## src/rtl/mem_ctrl_pkg.sv

```systemverilog
// Shared types and helpers for the memory-port sequencer.
package mem_ctrl_pkg;

    // Upper bound on the number of cores any sequencer instance can serve.
    localparam int MAX_CORES = 16;

    // Sequencer FSM states.
    typedef enum logic [1:0] {
        IDLE  = 2'd0,
        SLOT  = 2'd1,
        DRAIN = 2'd2
    } state_e;

    // Operation latched at acceptance.
    localparam logic OP_RD = 1'b0;
    localparam logic OP_WR = 1'b1;

    // Effective core count: 0 means one core, anything above the instance size saturates.
    function automatic int unsigned clamp_noc(input int unsigned noc, input int unsigned num_cores);
        if (noc == 0) begin
            return 1;
        end else if (noc > num_cores) begin
            return num_cores;
        end else begin
            return noc;
        end
    endfunction

    // Capture-strobe mask with the low num_cores bits set (shared-read broadcast).
    function automatic logic [MAX_CORES-1:0] strobe_all_mask(input int unsigned num_cores);
        logic [MAX_CORES-1:0] mask;
        mask = '0;
        for (int i = 0; i < MAX_CORES; i++) begin
            if (i < num_cores) begin
                mask[i] = 1'b1;
            end
        end
        return mask;
    endfunction

endpackage

```

## src/rtl/mem_access_sequencer_slot_timer.sv

```systemverilog
// Loadable down-counter that marks the last cycle of a core slot.
module slot_timer #(
    parameter int CNT_W = 1
) (
    input  logic             clk,
    input  logic             rst,
    input  logic             load,
    input  logic [CNT_W-1:0] load_val,
    output logic             slot_end
);

    logic [CNT_W-1:0] cnt_q;
    logic [CNT_W-1:0] cnt_d;

    // Reload on slot start, otherwise count down and hold at zero.
    always_comb begin
        cnt_d = cnt_q;
        if (load) begin
            cnt_d = load_val;
        end else if (cnt_q != '0) begin
            cnt_d = cnt_q - 1'b1;
        end
    end

    // Counter register with synchronous reset.
    always_ff @(posedge clk) begin
        if (rst) begin
            cnt_q <= '0;
        end else begin
            cnt_q <= cnt_d;
        end
    end

    // The slot's final cycle is the one where the count has reached zero.
    assign slot_end = (cnt_q == '0);

endmodule

```

## src/rtl/mem_access_sequencer.sv

```systemverilog
// Time-multiplexes one shared memory port across the compute cores: drives the
// address / write-data mux selects and the per-core read-data capture strobes.
module mem_access_sequencer
    import mem_ctrl_pkg::*;
#(
    parameter int NUM_CORES   = 4,
    parameter int SEL_W       = (NUM_CORES > 1) ? $clog2(NUM_CORES) : 1,
    parameter int NOC_W       = 3,
    parameter int WAIT_CYCLES = 0
) (
    input  logic                 clk,
    input  logic                 rst,
    input  logic [1:0]           read,
    input  logic [1:0]           write,
    input  logic [NOC_W-1:0]     noc,
    output logic [SEL_W-1:0]     mux_address_sig,
    output logic [SEL_W-1:0]     mux_data_in_sig,
    output logic [NUM_CORES-1:0] mux_data_out_sig,
    output logic                 busy,
    output logic                 done
);

    localparam int TIMER_W = (WAIT_CYCLES > 0) ? $clog2(WAIT_CYCLES + 1) : 1;
    localparam logic [MAX_CORES-1:0] STROBE_ALL = strobe_all_mask(NUM_CORES);

    // Control state.
    state_e               state_q, state_d;
    logic [SEL_W-1:0]     core_q, core_d;
    logic [SEL_W-1:0]     last_q, last_d;
    logic                 op_q, op_d;
    logic                 mode_q, mode_d;

    // Registered outputs.
    logic [SEL_W-1:0]     sel_q, sel_d;
    logic [NUM_CORES-1:0] strobe_q, strobe_d;
    logic                 busy_q, busy_d;
    logic                 done_q, done_d;

    // Slot timer interface.
    logic                 timer_load;
    logic                 slot_end;
    logic                 slot_done;

    slot_timer #(
        .CNT_W (TIMER_W)
    ) u_slot_timer (
        .clk      (clk),
        .rst      (rst),
        .load     (timer_load),
        .load_val (TIMER_W'(WAIT_CYCLES)),
        .slot_end (slot_end)
    );

    assign slot_done = (state_q == SLOT) && slot_end;

    // State and output registers; reset aborts any operation without a done pulse.
    always_ff @(posedge clk) begin
        if (rst) begin
            state_q  <= IDLE;
            core_q   <= '0;
            last_q   <= '0;
            op_q     <= OP_RD;
            mode_q   <= 1'b0;
            sel_q    <= '0;
            strobe_q <= '0;
            busy_q   <= 1'b0;
            done_q   <= 1'b0;
        end else begin
            state_q  <= state_d;
            core_q   <= core_d;
            last_q   <= last_d;
            op_q     <= op_d;
            mode_q   <= mode_d;
            sel_q    <= sel_d;
            strobe_q <= strobe_d;
            busy_q   <= busy_d;
            done_q   <= done_d;
        end
    end

    // Next-state: accept in IDLE (write beats read), walk the slots, one drain cycle.
    always_comb begin
        state_d    = state_q;
        core_d     = core_q;
        last_d     = last_q;
        op_d       = op_q;
        mode_d     = mode_q;
        timer_load = 1'b0;
        unique case (state_q)
            IDLE: begin
                if (write[0] || read[0]) begin
                    op_d       = write[0] ? OP_WR : OP_RD;
                    mode_d     = write[0] ? write[1] : read[1];
                    // Shared-address operations touch memory once, so they get a single slot.
                    last_d     = mode_d ? SEL_W'(clamp_noc(32'(noc), NUM_CORES) - 1) : '0;
                    core_d     = '0;
                    timer_load = 1'b1;
                    state_d    = SLOT;
                end
            end
            SLOT: begin
                if (slot_end) begin
                    if (core_q == last_q) begin
                        state_d = DRAIN;
                    end else begin
                        core_d     = SEL_W'(core_q + 1'b1);
                        timer_load = 1'b1;
                    end
                end
            end
            DRAIN: begin
                state_d = IDLE;
            end
            default: begin
                state_d = IDLE;
            end
        endcase
    end

    // Output values for the next cycle, derived from where the FSM is heading.
    always_comb begin
        sel_d    = (state_d == SLOT) ? core_d : '0;
        busy_d   = (state_d != IDLE);
        done_d   = (state_d == DRAIN);
        strobe_d = '0;
        // Read data for core k is valid the cycle after its slot ends.
        if (slot_done && (op_q == OP_RD)) begin
            if (mode_q) begin
                strobe_d = NUM_CORES'(1) << core_q;
            end else begin
                strobe_d = STROBE_ALL[NUM_CORES-1:0];
            end
        end
    end

    assign mux_address_sig  = sel_q;
    assign mux_data_in_sig  = sel_q;
    assign mux_data_out_sig = strobe_q;
    assign busy             = busy_q;
    assign done             = done_q;

endmodule

```

## config.mk

```make
export PLATFORM = asap7
export DESIGN_NAME = mem_access_sequencer
export DESIGN_NICKNAME = d
export VERILOG_FILES = /design/src/rtl/mem_ctrl_pkg.sv /design/src/rtl/mem_access_sequencer_slot_timer.sv /design/src/rtl/mem_access_sequencer.sv
export SDC_FILE = /design/constraint.sdc
export NUM_CORES = 1
export LEC_CHECK = 0
export BUFFER_PORTS_ARGS = -buffer_cell BUFx2_ASAP7_75t_R
export CAP_MARGIN = 10
export CORE_AREA = 1.5 1.5 6.2 6.4
export CORNER = BC
export CTS_BUF_LIST = BUFx16f_ASAP7_75t_R
export DETAILED_ROUTE_END_ITERATION = 10
export DIE_AREA = 0 0 7.7 7.9
export PLACE_DENSITY = 0.73
export SLEW_MARGIN = 15
export SYNTH_ARGS = -nofsm -noshare
export SYNTH_HDL_FRONTEND = slang
export SYNTH_SLANG_ARGS = --single-unit
```

## constraint.sdc

```tcl
# times in ps, capacitances in fF
create_clock -name clk -period 208 [get_ports clk]
set_input_delay 41.6 -clock clk [delete_from_list [all_inputs] [get_ports clk]]
set_output_delay 41.6 -clock clk [all_outputs]
set_load 1 [all_outputs]
```

# Yosys cells after proc, flatten, opt, wreduce, memory -nomap -nowiden
# Cells that the tools add are included.
# totals
inputBits	9
out_inout_bits	10
register_bits	17
word_cells	53
# op_classes
order_cmp	1
n_reduce_logical	10
n_addsub	3
n_bitwise	4
shifts	1
muxes	20
eq_ne	4
# ops
operator	n
2-bit two-way mux	11
2-bit case mux with 2 select lines	2
1-bit two-way mux	5
2-bit by 1-bit == test with 1-bit output (second input constant)	2
4-bit two-way mux	1
1-bit inverter	4
2-bit OR reduction	2
1-bit by 2-bit << shifter with 4-bit output (first input constant)	1
3-bit > comparator (second input constant)	1
3-bit zero test	1
3-bit OR reduction	1
2-bit by 1-bit adder with 2-bit output (second input constant)	1
2-bit == test	1
2-bit == test (second input constant)	1
1-bit logical AND	2
2-bit zero test	1
1-bit case mux with 2 select lines	1
2-bit AND reduction	1
2-bit nonzero test	1
2-bit by 1-bit subtractor with 2-bit output (second input constant)	1
1-bit logical OR	1
1-bit subtractor (second input constant)	1

# Depth between registers and ports, before layout
# Gate-level depths: netlist of run 1.
# depth
word_depth	7
ltp_mapped	5
mapped_depth_nobuf	4

# Modules after synthesis
# From an unflattened synthesis of run 1, not the netlist that was laid out.
# unflattened
hier_cells	87
hier_area_um2	10.541
# modules_own_cells
mod	cells_per_inst	area_each_um2	n_inst	seq_area_each_um2
mem_access_sequencer	84	10.104	1	4.374
slot_timer	3	0.437	1	0.292

# Worst setup path after synthesis of run 1
# Ideal clock, no wire load.
# synth_timing
path_type	register -> register
startpoint	reg, netlist name done
endpoint	reg mode_q
slack_ps	62.9
arrival_time_ps	130.1
path_buffers	1
stages_incl_launch_ff	6
required_time_ps	193.0
setup_time_ps	15.0
synth_period_minus_slack_ps	145.1
cell_sequence	DFFHQNx1 -> OA211x2 -> BUFx3 -> NOR2x1 -> AO21x1 -> AND2x2
# synth_rtl
item	line	rtl
end signal, assigned	mem_access_sequencer.sv:73	mode_q <= mode_d;
end, declared	mem_access_sequencer.sv:31	logic mode_q, mode_d;

# Worst setup path after layout of run 1
# layout_timing
startpoint	reg core_q[1]
endpoint	reg sel_q[1], in the netlist mux_address_sig[1]
# layout_between
elab_chain_len	7
word_cells_on_any_way	12
classes_between	add/sub: 1; eq/ne: 2; mux: 7; bitwise: 1; reduce/logical: 1
# layout_rtl
item	line	rtl
start, declared	mem_access_sequencer.sv:28	logic [SEL_W-1:0] core_q, core_d;
start signal, assigned	mem_access_sequencer.sv:70	core_q <= core_d;
2-bit == test	mem_access_sequencer.sv:103	if (core_q == last_q) begin
2-bit two-way mux	mem_access_sequencer.sv:103	
2-bit two-way mux	mem_access_sequencer.sv:102	if (slot_end) begin
2-bit case mux with 2 select lines	mem_access_sequencer.sv:89	unique case (state_q)
2-bit by 1-bit == test with 1-bit output	mem_access_sequencer.sv:122	sel_d = (state_d == SLOT) ? core_d : '0;
1-bit inverter (no line)	-	
2-bit OR reduction (no line)	-	
end signal, assigned	mem_access_sequencer.sv:74	sel_q <= sel_d;
end, declared	mem_access_sequencer.sv:34	logic [SEL_W-1:0] sel_q, sel_d;
# Several ways; a longest one is shown, not always the timed one.
# A chain may end at the register's enable or synchronous reset.

==> summary.txt, run 1 <==
Outcome
  – Outcome: complete, no violations

Timing
  – Slew at the pin closest to its max-slew limit: 41.55 ps
  – Final TNS setup: 0 ps
  – Final period utilization: 0.7132
  – Relative slew slack: 0.8701
  – Unrepaired setup endpoints after global routing: no
  – Max Fclk: 6741 MHz
  – Final setup fails: 0
  – Final WS setup: 59.66 ps
  – Clock Skew: 1.086 ps
  – Max-slew violations: 0
  – Final Hold Fails: 0
  – Minimum clock period: 148.3 ps

Pwr
  – Total power: 0.3475 mW
  – Pwr Density: 26420 mW/mm2
  – Share of power burned in registers: 0.377
  – Int Pwr: 0.2776 mW
  – Switching Fraction: 0.2010
  – P_leak: 8.055 nW
  – Peak VDD IR: 9055 uV
  – Clk pwr share: 0.510
  – Comb power frac: 0.113
  – Sw power: 0.06987 mW

Synth
  – Yosys reg bits: 16
  – Syn_area_per_cell: 0.1283 um2
  – Simple logic cell fraction of the synthesized area: 0.2045
  – Synth cell types: 20
  – Synth Flop Type: DFFHQNx1
  – Mapped Area: 10.26 um2
  – Adder-cell share of the synthesized area: 0
  – Post-synthesis cell count: 80
  – Largest family of logic cells by synthesized area: compound AO/OA/AOI/OAI gates
  – Post-synth ARST share: 0
  – Post-synthesis xor/xnor area fraction: 0.03125
  – Post-synthesis compound-gate area fraction: 0.2045
  – Post-Syn Nets: 89
  – YS warnings: 1
  – Sequential fraction of the synthesis area: 0.4545

GRT
  – Vias in the first global route: 671
  – Largest net degree at the start of global routing: 10
  – First-pass GRT wire length: 275 um
  – GRT Util Overall: 0.03669
  – Total grt overflow: 0

Placement
  – Count of input and output buffers: 18
  – Dpl cells: 128
  – Post-DP HPWL: 130.5 um
  – Pre-CTS WS: 56.99 ps
  – Routability Congestion: 0.4989
  – Placed inst area: 12.19 um2

Critical path
  – Worst path slowest cell: DFFHQNx1
  – Slowest Stage Delay on Critical Path: 51 ps
  – Startpoint Class: flip-flop
  – Cell Chain, Critical Path: XNOR2x2 > NAND2x2 > AND3x1 > OA21x2
  – CP Capture Type: flip-flop
  – Crit path max fanout: 6
  – FF-to-FF setup slack: 60 ps
  – Arr. time, crit path: 167 ps
  – Worst path buffer plus inverter count: 0
  – Critical path required time: 227 ps
  – Crit Path Class: reg -> reg
  – Top delay family on crit path: flip-flops

Clock tree
  – H-Tree Depth: 1
  – Reg clk slew, reported paths: 7 ps
  – Worst-Skew Late Latency: 28 ps
  – CTS Buf Count: 3
  – Postcts setup bufs: 0
  – Cts hold-fix bufs: 0
  – Post-cts repair resize count: 0
  – Clock tree root buffer cell: BUFx16f
  – Clk buf depth: 2
  – CTS tree: done
  – CTS sink count: 16

Floorplanning
  – Die Area: 60.83 um2
  – Core area: 21.32 um2
  – Ports: 19
  – Initial Utilization: 0.4815
  – FP Rows: 17
  – Die Wd: 7.700 um
  – Die Y-Extent: 7.900 um

Route
  – Final WL: 161 um
  – DRT antenna net count: 0
  – Vias per std cell: 4.962
  – Post-route DRC: 0
  – Vias: 650
  – Initial DRC Count: 23
  – DR WL/cell: 1.229 um
  – Detailed Routing Iterations Pass 1: 4

Cells and area
  – Commonest non-fill, non-tap cell in the layout: BUFx2
  – Most frequent cells in the layout: 18 x BUFx2, 16 x DFFHQNx1, 12 x INVx1
  – Post-layout nets: 108
  – Final instance area: 13.15 um2
  – Non-filler cells, final: 131
  – Share of cells above drive strength 1: 0.4433
  – Antenna diodes: 0
  – Synth-to-Final Area Change: 28.13%

Min path
  – Hold crit path type: in -> reg

Job
  – Max-cap violations: 0
## cell usage after synthesis (2+ instances only)
cell type | n | share of area
DFFHQNx1 | 16 | 0.45
INVx1 | 12 | 0.051
AND3x1 | 8 | 0.068
AO21x1 | 8 | 0.068
OA21x2 | 8 | 0.080
AND2x2 | 6 | 0.051
NOR2x1 | 4 | 0.034
AND4x1 | 2 | 0.020
AOI211x1 | 2 | 0.034
BUFx2 | 2 | 0.014
OA211x2 | 2 | 0.023
XNOR2x2 | 2 | 0.031
## stage by stage
stage          hold slack, ps    util
2_1_floorplan           48.26       -
3_3_place_gp            51.62  0.5718
3_5_place_dp            52.08  0.5718
4_1_cts                 36.07  0.6170
5_1_grt                 36.37  0.6170
6_report                36.14  0.6170
## final timing paths
kind | startpoint | endpoint | cells past startpoint
max | core_q[1]$_SDFF_PP0_ | mux_address_sig[1]$_SDFF_PP0_ | 4
min | rst | last_q[1]$_SDFFE_PP0P_ | 3
max reg2reg | core_q[1]$_SDFF_PP0_ | mux_address_sig[1]$_SDFF_PP0_ | 4
min reg2reg | op_q$_SDFFE_PP0P_ | op_q$_SDFFE_PP0P_ | 2
## flip-flops by register name (all words and copies together), names as in the netlist
signal,cells
last_q,2
busy,1
u_slot_timer.cnt_q,1
state_q,1
mux_address_sig,2
op_q,1
done,1
mode_q,1
mux_data_out_sig,4
core_q,2
## layout make-up
class                      instances  area [um2]
fill                             126       8.165
sequential                        16       4.666
multi-input combinational         45       4.520
timing repair buffer              18       1.312
tap                               34      0.9914
clock buffer                       3      0.9623
inverter                          14      0.6561
tie                                1     0.04374
## metal layers
metal | wire [um] | vias to the layer above | share of wire | global-route usage
M1 | - | 290 | - | -
M2 | 63 | 318 | 0.39 | 0.06486
M3 | 72 | 28 | 0.45 | 0.07215
M4 | 14 | 14 | 0.087 | 0.02048
M5 | 10 | 0 | 0.062 | 0.02297
M6 | 0 | 0 | 0 | 0
M7 | 0 | - | 0 | 0
## power groups by stage
stage               combinational, mW  sequential [mW]  clock [mW]
floorplan                      0.0332            0.132           0
global placement               0.0388            0.133           0
detailed placement             0.0393            0.133           0
CTS                            0.0395            0.131       0.178
global route                   0.0413            0.131       0.183
finish                         0.0392            0.131       0.177
## tightest hold or removal path, cell delays in order
cell    delay, ps
BUFx2          11
INVx3           8
OA21x2         13
## kinds of logic (layout without fill, tap and decap cells)
kind of cell	Yosys count	in the layout
AND/OR/NAND/NOR	23	23
flip-flops	16	16
other	1	1
AO/OA/AOI/OAI	20	20
buffers and inverters	18	35
XOR/XNOR	2	2
Power figures use the tool's default switching activity.
==> inputs of run 2 (changes only) <==
--- a/config.mk
+++ b/config.mk
@@ -5,13 +5,14 @@
 export SDC_FILE = /design/constraint.sdc
 export NUM_CORES = 1
 export LEC_CHECK = 0
+export ABC_AREA = 1
 export BUFFER_PORTS_ARGS = -buffer_cell BUFx2_ASAP7_75t_R
 export CAP_MARGIN = 10
-export CORE_AREA = 1.5 1.5 6.2 6.4
+export CORE_AREA = 1.5 1.5 6.7 6.9
 export CORNER = BC
 export CTS_BUF_LIST = BUFx16f_ASAP7_75t_R
 export DETAILED_ROUTE_END_ITERATION = 10
-export DIE_AREA = 0 0 7.7 7.9
+export DIE_AREA = 0 0 8.2 8.4
 export PLACE_DENSITY = 0.73
 export SLEW_MARGIN = 15
 export SYNTH_ARGS = -nofsm -noshare
==> constraint.sdc (replaced) <==
# times in ps, capacitances in fF
create_clock -name clk -period 131 [get_ports clk]
set_input_delay 26.2 -clock clk [delete_from_list [all_inputs] [get_ports clk]]
set_output_delay 26.2 -clock clk [all_outputs]
set_load 1 [all_outputs]
==> run 2 against run 1 <==
Net effect: the flow now finishes with violations (negative setup slack); worst setup slack worse by 65 ps; clock power up 65%; wire length grew 33%; synthesized area increased by 20%; worst hold slack worse by 12 ps; non-clock buffer count grew 12; clock-buffer cell count unchanged; combinational power up 150%; final cell count rose by 24%; register-to-register slack worse by 63 ps; largest power group unchanged.
==> summary.txt, run 2 <==
Outcome
  – Outcome: complete, but fails checks
  – Failing checks: negative setup slack

Clock tree
  – Reg clk slew, reported paths: 8 ps
  – H-Tree Depth: 1
  – Cts hold-fix bufs: 0
  – CTS Buf Count: 3
  – Clock tree root buffer cell: BUFx16f
  – Clk buf depth: 2
  – CTS tree: done
  – Worst-Skew Late Latency: 28 ps
  – CTS sink count: 16

Route
  – Vias per std cell: 5.216
  – M4 wire length: 14 um
  – Initial DRC Count: 10
  – Routed length on M3: 107 um
  – DRT antenna net count: 0
  – Detailed Routing Iterations Pass 1: 2
  – DR WL/cell: 1.321 um
  – Post-route DRC: 0
  – Final WL: 214 um
  – Vias: 845
  – Wire length on M2: 75 um

Placement
  – Pre-CTS WS: -7.353 ps
  – Post-DP HPWL: 164.6 um
  – Dpl cells: 153
  – Placed inst area: 14.78 um2
  – Count of input and output buffers: 18
  – Routability Congestion: 0.4908

Critical path
  – FF-to-FF setup slack: -4 ps
  – Reg2reg end: mux_address_sig[0]$_SDFF_PP0_
  – Critical path required time: 105 ps
  – RR Startpoint: done$_SDFF_PP0_
  – Cell Chain, Critical Path: BUFx6f > INVx3 > BUFx6f
  – Arr. time, crit path: 110 ps
  – Startpoint Class: flip-flop
  – Crit Path Class: reg -> out
  – CP Capture Type: output port
  – Worst path slowest cell: DFFHQNx2
  – Reg2Reg Depth: 6
  – CP dominant cell by count: BUFx6f
  – Slowest Stage Delay on Critical Path: 48 ps
  – Crit path max fanout: 3

Synth
  – Post-synth top area share: 0.3800
  – Largest cells by area after synthesis: DFFHQNx1 38%, AOI21x1 9.5%, INVx1 6.8%
  – Yosys reg bits: 16
  – Most frequent cell after synthesis: INVx1
  – Area leader, netlist: DFFHQNx1
  – Mapped Area: 12.28 um2
  – Synth cell types: 23
  – Post-Syn Nets: 104
  – Top cells by count, synth: 19 x INVx1, 16 x DFFHQNx1, 10 x AOI21x1, 7 x NOR2x1, 5 x AND4x2
  – Post-synth ARST share: 0
  – YS warnings: 1
  – Sequential fraction of the synthesis area: 0.3800
  – Synth Flop Type: DFFHQNx1
  – Post-synthesis cell count: 95
  – Syn_area_per_cell: 0.1292 um2

GRT
  – GRT Util Overall: 0.04041
  – Total grt overflow: 0
  – Largest net degree at the start of global routing: 10
  – First-pass GRT wire length: 353 um
  – Vias in the first global route: 847

Cells and area
  – Final instance area: 16.64 um2
  – Post-layout nets: 134
  – Synth-to-Final Area Change: 35.51%
  – Most frequent cells in the layout: 17 x INVx1, 17 x BUFx2, 12 x DFFHQNx1, 10 x AOI21x1, 10 x BUFx3
  – Max FFs per register: 4
  – Share of cells above drive strength 1: 0.4839
  – Antenna diodes: 0
  – Non-filler cells, final: 162

Timing
  – Max Fclk: 7346 MHz
  – Final Hold Fails: 0
  – Final period utilization: 1.039
  – Minimum clock period: 136.1 ps
  – Relative slew slack: 0.8794
  – Max-slew violations: 0
  – Clock Skew: 1.439 ps
  – Final WS setup: -5.120 ps
  – Minimum hold slack: 24.61 ps
  – Slew at the pin closest to its max-slew limit: 38.58 ps
  – Unrepaired setup endpoints after global routing: yes
  – Final setup fails: 5

Pwr
  – Total power: 0.6004 mW
  – Peak VDD IR: 20590 uV
  – Pwr Density: 36090 mW/mm2
  – P_leak: 11.10 nW

Min path
  – Hold Crit Start: rst
  – Hold crit path type: in -> reg
  – Hold path depth: 3
  – Hold endpoint: mode_q$_SDFFE_PP0P_

Floorplanning
  – Core area: 26.59 um2
  – Initial Utilization: 0.4616
  – Die Area: 68.88 um2
  – Ports: 19
  – FP Rows: 19
  – Die Wd: 8.200 um
  – Die Y-Extent: 8.400 um

Job
  – Max-cap violations: 0
[run 2: repair_timing]
action / CTS / global route
pin swaps: 1 / 2
resized for setup: 6 / 5
gates cloned: 0 / 1
setup buffers: 3 / 1
endpoints found under the setup margin: 6 / 6
[run 2: logic make-up after synthesis]
family,after synthesis,share of synthesized area
AO/OA/AOI/OAI,20,0.1781
flip-flops,16,0.3800
buffers and inverters,26,0.1318
other,1,0.003563
XOR/XNOR,4,0.05226
AND/OR/NAND/NOR,28,0.2542
[run 2: critical path: cells and delay by family (launching register included)]
| kind | cells | cell delay, ps |
|---|---|---|
| buffers and inverters | 3 | 33 |
| DFF | 1 | 48 |
[run 2: layout make-up]
cell class                 instances  area (um2)
clock buffer                       3      0.9623
clock inverter                     1     0.05832
fill                             128       9.958
inverter                          20       1.021
multi-input combinational         53       6.167
sequential                        16       4.724
tap                               38       1.108
tie                                1     0.04374
timing repair buffer              30       2.552
[run 2: where the power goes]
group / leakage [nW] / total (mW) / switching (mW) / internal [mW]
logic: 7.32 / 0.0979 / 0.0505 / 0.0473
clock network: 1.01 / 0.292 / 0.0812 / 0.211
registers: 2.77 / 0.210 / 0.0103 / 0.200
total: 11.1 / 0.600 / 0.142 / 0.458
[run 2: worst max-delay path by stage]
stage | from | endpoint | slack [ps] | cells past startpoint
6_report | done$_SDFF_PP0_ | done | -5 | 3
5_1_grt | done$_SDFF_PP0_ | mux_address_sig[1]$_SDFF_PP0_ | -8 | 6
4_1_cts | done$_SDFF_PP0_ | done | -5 | 3
3_5_place_dp | done$_SDFF_PP0_ | core_q[0]$_SDFF_PP0_ | -7 | 5
3_3_place_gp | done$_SDFF_PP0_ | core_q[1]$_SDFF_PP0_ | -7 | 5
2_1_floorplan | done$_SDFF_PP0_ | core_q[0]$_SDFF_PP0_ | -0.2 | 6
[run 2: per-layer routing]
| metal | global-route usage | part of all wire | up-vias |
|---|---|---|---|
| M3 | 0.08153 | 0.50 | 32 |
| M5 | 0.02400 | 0.075 | 0 |
| M7 | 0 | 0 | - |
| M6 | 0 | 0 | 0 |
| M2 | 0.07030 | 0.35 | 447 |
| M1 | - | - | 349 |
| M4 | 0.02306 | 0.065 | 17 |
[run 2: through the flow]
step / utilization / setup TNS (ps)
after detailed placement: 0.5559 / -34.01
after global routing: 0.6255 / -32.84
after global placement: 0.5559 / -26.71
after CTS: 0.6135 / -18.36
after floorplan: - / -0.2096
final: 0.6255 / -15.72
==> inputs of run 3 (changes only) <==
--- a/config.mk
+++ b/config.mk
@@ -6,14 +6,14 @@
 export NUM_CORES = 1
 export LEC_CHECK = 0
 export ABC_AREA = 1
-export BUFFER_PORTS_ARGS = -buffer_cell BUFx2_ASAP7_75t_R
 export CAP_MARGIN = 10
-export CORE_AREA = 1.5 1.5 6.7 6.9
+export CORE_AREA = 1.5 1.5 6.6 6.8
 export CORNER = BC
 export CTS_BUF_LIST = BUFx16f_ASAP7_75t_R
 export DETAILED_ROUTE_END_ITERATION = 10
-export DIE_AREA = 0 0 8.2 8.4
-export PLACE_DENSITY = 0.73
+export DIE_AREA = 0 0 8.1 8.3
+export DONT_BUFFER_PORTS = 1
+export PLACE_DENSITY = 0.66
 export SLEW_MARGIN = 15
 export SYNTH_ARGS = -nofsm -noshare
 export SYNTH_HDL_FRONTEND = slang
==> constraint.sdc (replaced) <==
# times in ps, capacitances in fF
create_clock -name clk -period 140 [get_ports clk]
set_input_delay 28 -clock clk [delete_from_list [all_inputs] [get_ports clk]]
set_output_delay 28 -clock clk [all_outputs]
set_load 1 [all_outputs]
==> run 3 against run 2 <==
Net effect: the run now ends clean; worst setup slack better by 9.3 ps; highest routed layer unchanged; die area is 2.4% lower; clock skew is 0.68 ps lower; via count is 19% lower; clock power is 9.9% lower; worst hold slack worse by 18 ps; register-to-register slack better by 9 ps; sequential share of layout area is 4.7 points higher; largest cell class unchanged; cell area is 15% lower; critical path type unchanged; core utilization is 8.2 points lower; sequential power is 7% lower.
==> summary.txt, run 3 (synthesis gave the netlist of run 2 again) <==
Cells and area
  – Synth-to-Final Area Change: 15.21%
  – Share of cells above drive strength 1: 0.2887
  – Fillers: 124
  – Commonest non-fill, non-tap cell in the layout: INVx1
  – Post-layout nets: 108
  – Fin util: 0.5431
  – Antenna diodes: 0
  – Most frequent cells in the layout: 19 x INVx1, 15 x DFFHQNx1, 10 x AOI21x1, 7 x NOR2x1, 5 x AND4x2
  – Max FFs per register: 4

Pwr
  – P_leak: 8.595 nW
  – Pwr Density: 37040 mW/mm2
  – Peak VDD IR: 13660 uV
  – Sw power: 0.1136 mW
  – Comb power frac: 0.123
  – Share of power burned in registers: 0.375
  – Total power: 0.5239 mW
  – Switching Fraction: 0.2169
  – Int Pwr: 0.4103 mW
  – Clk pwr share: 0.502

Floorplanning
  – Ports: 19
  – Die Y-Extent: 8.300 um
  – Die Area: 67.23 um2
  – FP Rows: 19
  – Core area: 26.04 um2
  – Initial Utilization: 0.4714
  – Die Wd: 8.100 um

Clock tree
  – CTS sink count: 16
  – Worst-Skew Late Latency: 28 ps
  – CTS tree: done
  – Reg clk slew, reported paths: 7 ps
  – CTS Buf Count: 3
  – Clk buf depth: 2
  – Clock tree root buffer cell: BUFx16f
  – Postcts setup bufs: 0
  – H-Tree Depth: 1

Timing
  – Max Fclk: 7363 MHz
  – Max-slew violations: 0
  – Slew at the pin closest to its max-slew limit: 45.19 ps
  – Minimum clock period: 135.8 ps
  – Final TNS setup: 0 ps
  – Unrepaired setup endpoints after global routing: no
  – Clock Skew: 0.7585 ps
  – Final Hold Fails: 0
  – Final period utilization: 0.9701
  – Final setup fails: 0
  – Relative slew slack: 0.8588

Route
  – Initial DRC Count: 3
  – Vias: 681
  – Detailed Routing Iterations Pass 1: 2
  – DRT antenna net count: 0
  – Final WL: 175 um
  – DR WL/cell: 1.296 um
  – Vias per std cell: 5.044
  – Post-route DRC: 0

Critical path
  – WP depth: 2
  – Critical path required time: 112 ps
  – Startpoint Class: flip-flop
  – Worst path slowest cell: DFFHQNx1
  – Cell Chain, Critical Path: BUFx3 > INVx1
  – Top delay family on crit path: flip-flops
  – Slowest Stage Delay on Critical Path: 47 ps
  – Crit Path Class: reg -> out
  – Arr. time, crit path: 108 ps
  – CP Capture Type: output port
  – Reg2Reg Depth: 4
  – Crit path max fanout: 5
  – Worst path buffer plus inverter count: 2

Placement
  – Count of input and output buffers: 0
  – Post-DP HPWL: 142.7 um
  – Routability Congestion: 0.5013

Outcome
  – Outcome: complete, no violations

Job
  – Max-cap violations: 0

Min path
  – Hold path depth: 2
  – Hold crit path type: in -> reg

GRT
  – First-pass GRT wire length: 299 um
  – Vias in the first global route: 746
  – Largest net degree at the start of global routing: 10
  – Total grt overflow: 0
  – GRT Util Overall: 0.03505
[run 3: cell count changes in the layout (fill, tap and decap cells not counted), moves of 2 or more]
cell | previous run | this run
DFFHQNx1 | 12 | 15
INVx1 | 17 | 19
INVx2 | 2 | 0
BUFx2 | 17 | 1
DFFHQNx2 | 4 | 1
BUFx6f | 3 | 0
BUFx3 | 10 | 4
[run 3: worst paths after layout]
| check | from | to | slack, ps |
|---|---|---|---|
| setup / recovery | done$_SDFF_PP0_ | done | 4 |
| hold / removal | rst | mode_q$_SDFFE_PP0P_ | 7 |
| setup reg to reg | core_q[0]$_SDFF_PP0_ | mux_address_sig[0]$_SDFF_PP0_ | 5 |
| hold reg to reg | op_q$_SDFFE_PP0P_ | mux_data_out_sig[0]$_SDFF_PP0_ | 50 |
[run 3: stage by stage]
| step | setup WS (ps) | std cells | cell area [um2] | hold slack, ps |
|---|---|---|---|---|
| CTS | 3.379 | 135 | 14.13 | 5.424 |
| global route | 0.5583 | 135 | 14.14 | 6.080 |
| floorplan | 4.077 | 95 | 12.28 | 36.93 |
| global placement | 2.871 | 131 | 13.09 | 23.62 |
| detailed placement | 2.468 | 131 | 13.09 | 23.98 |
| finish | 4.186 | 135 | 14.14 | 6.762 |
[run 3: cell type report]
type | instances | area, um2 | share of cell area
Multi-Input combinational cell | 52 | 5.949 | 0.4206
Sequential cell | 16 | 4.680 | 0.3309
Tap cell | 38 | 1.108 | 0.07835
Inverter | 20 | 0.9769 | 0.06907
Clock buffer | 3 | 0.9623 | 0.06804
Timing Repair Buffer | 5 | 0.4228 | 0.02990
Tie cell | 1 | 0.04374 | 0.003093
[run 3: what timing repair did]
action | CTS | global route
endpoints found under the hold margin | 4 | 0
hold buffers | 1 | 0
gates resized for setup | 0 | 1
setup endpoints to repair | 0 | 4
[run 3: metal layers]
metal	vias up	GRT usage	wire (um)
M1	296	-	-
M2	337	0.06210	60
M3	31	0.07086	86
M4	17	0.02042	16
M5	0	0.01876	12
M6	0	0	0
M7	-	0	0
[run 3: worst reg2reg max path, delay by kind of cell, from the launching register on]
kind	cells	stage delay, ps
simple gates	1	13
flops	1	53
xor+xnor	1	34
compound gates	2	24
[run 3: power groups by stage]
stage	logic, mW	clock network, mW	registers [mW]
6_report	0.0644	0.263	0.196
3_3_place_gp	0.0629	0	0.199
5_1_grt	0.0675	0.271	0.197
3_5_place_dp	0.0631	0	0.199
4_1_cts	0.0652	0.265	0.196
2_1_floorplan	0.0622	0	0.198
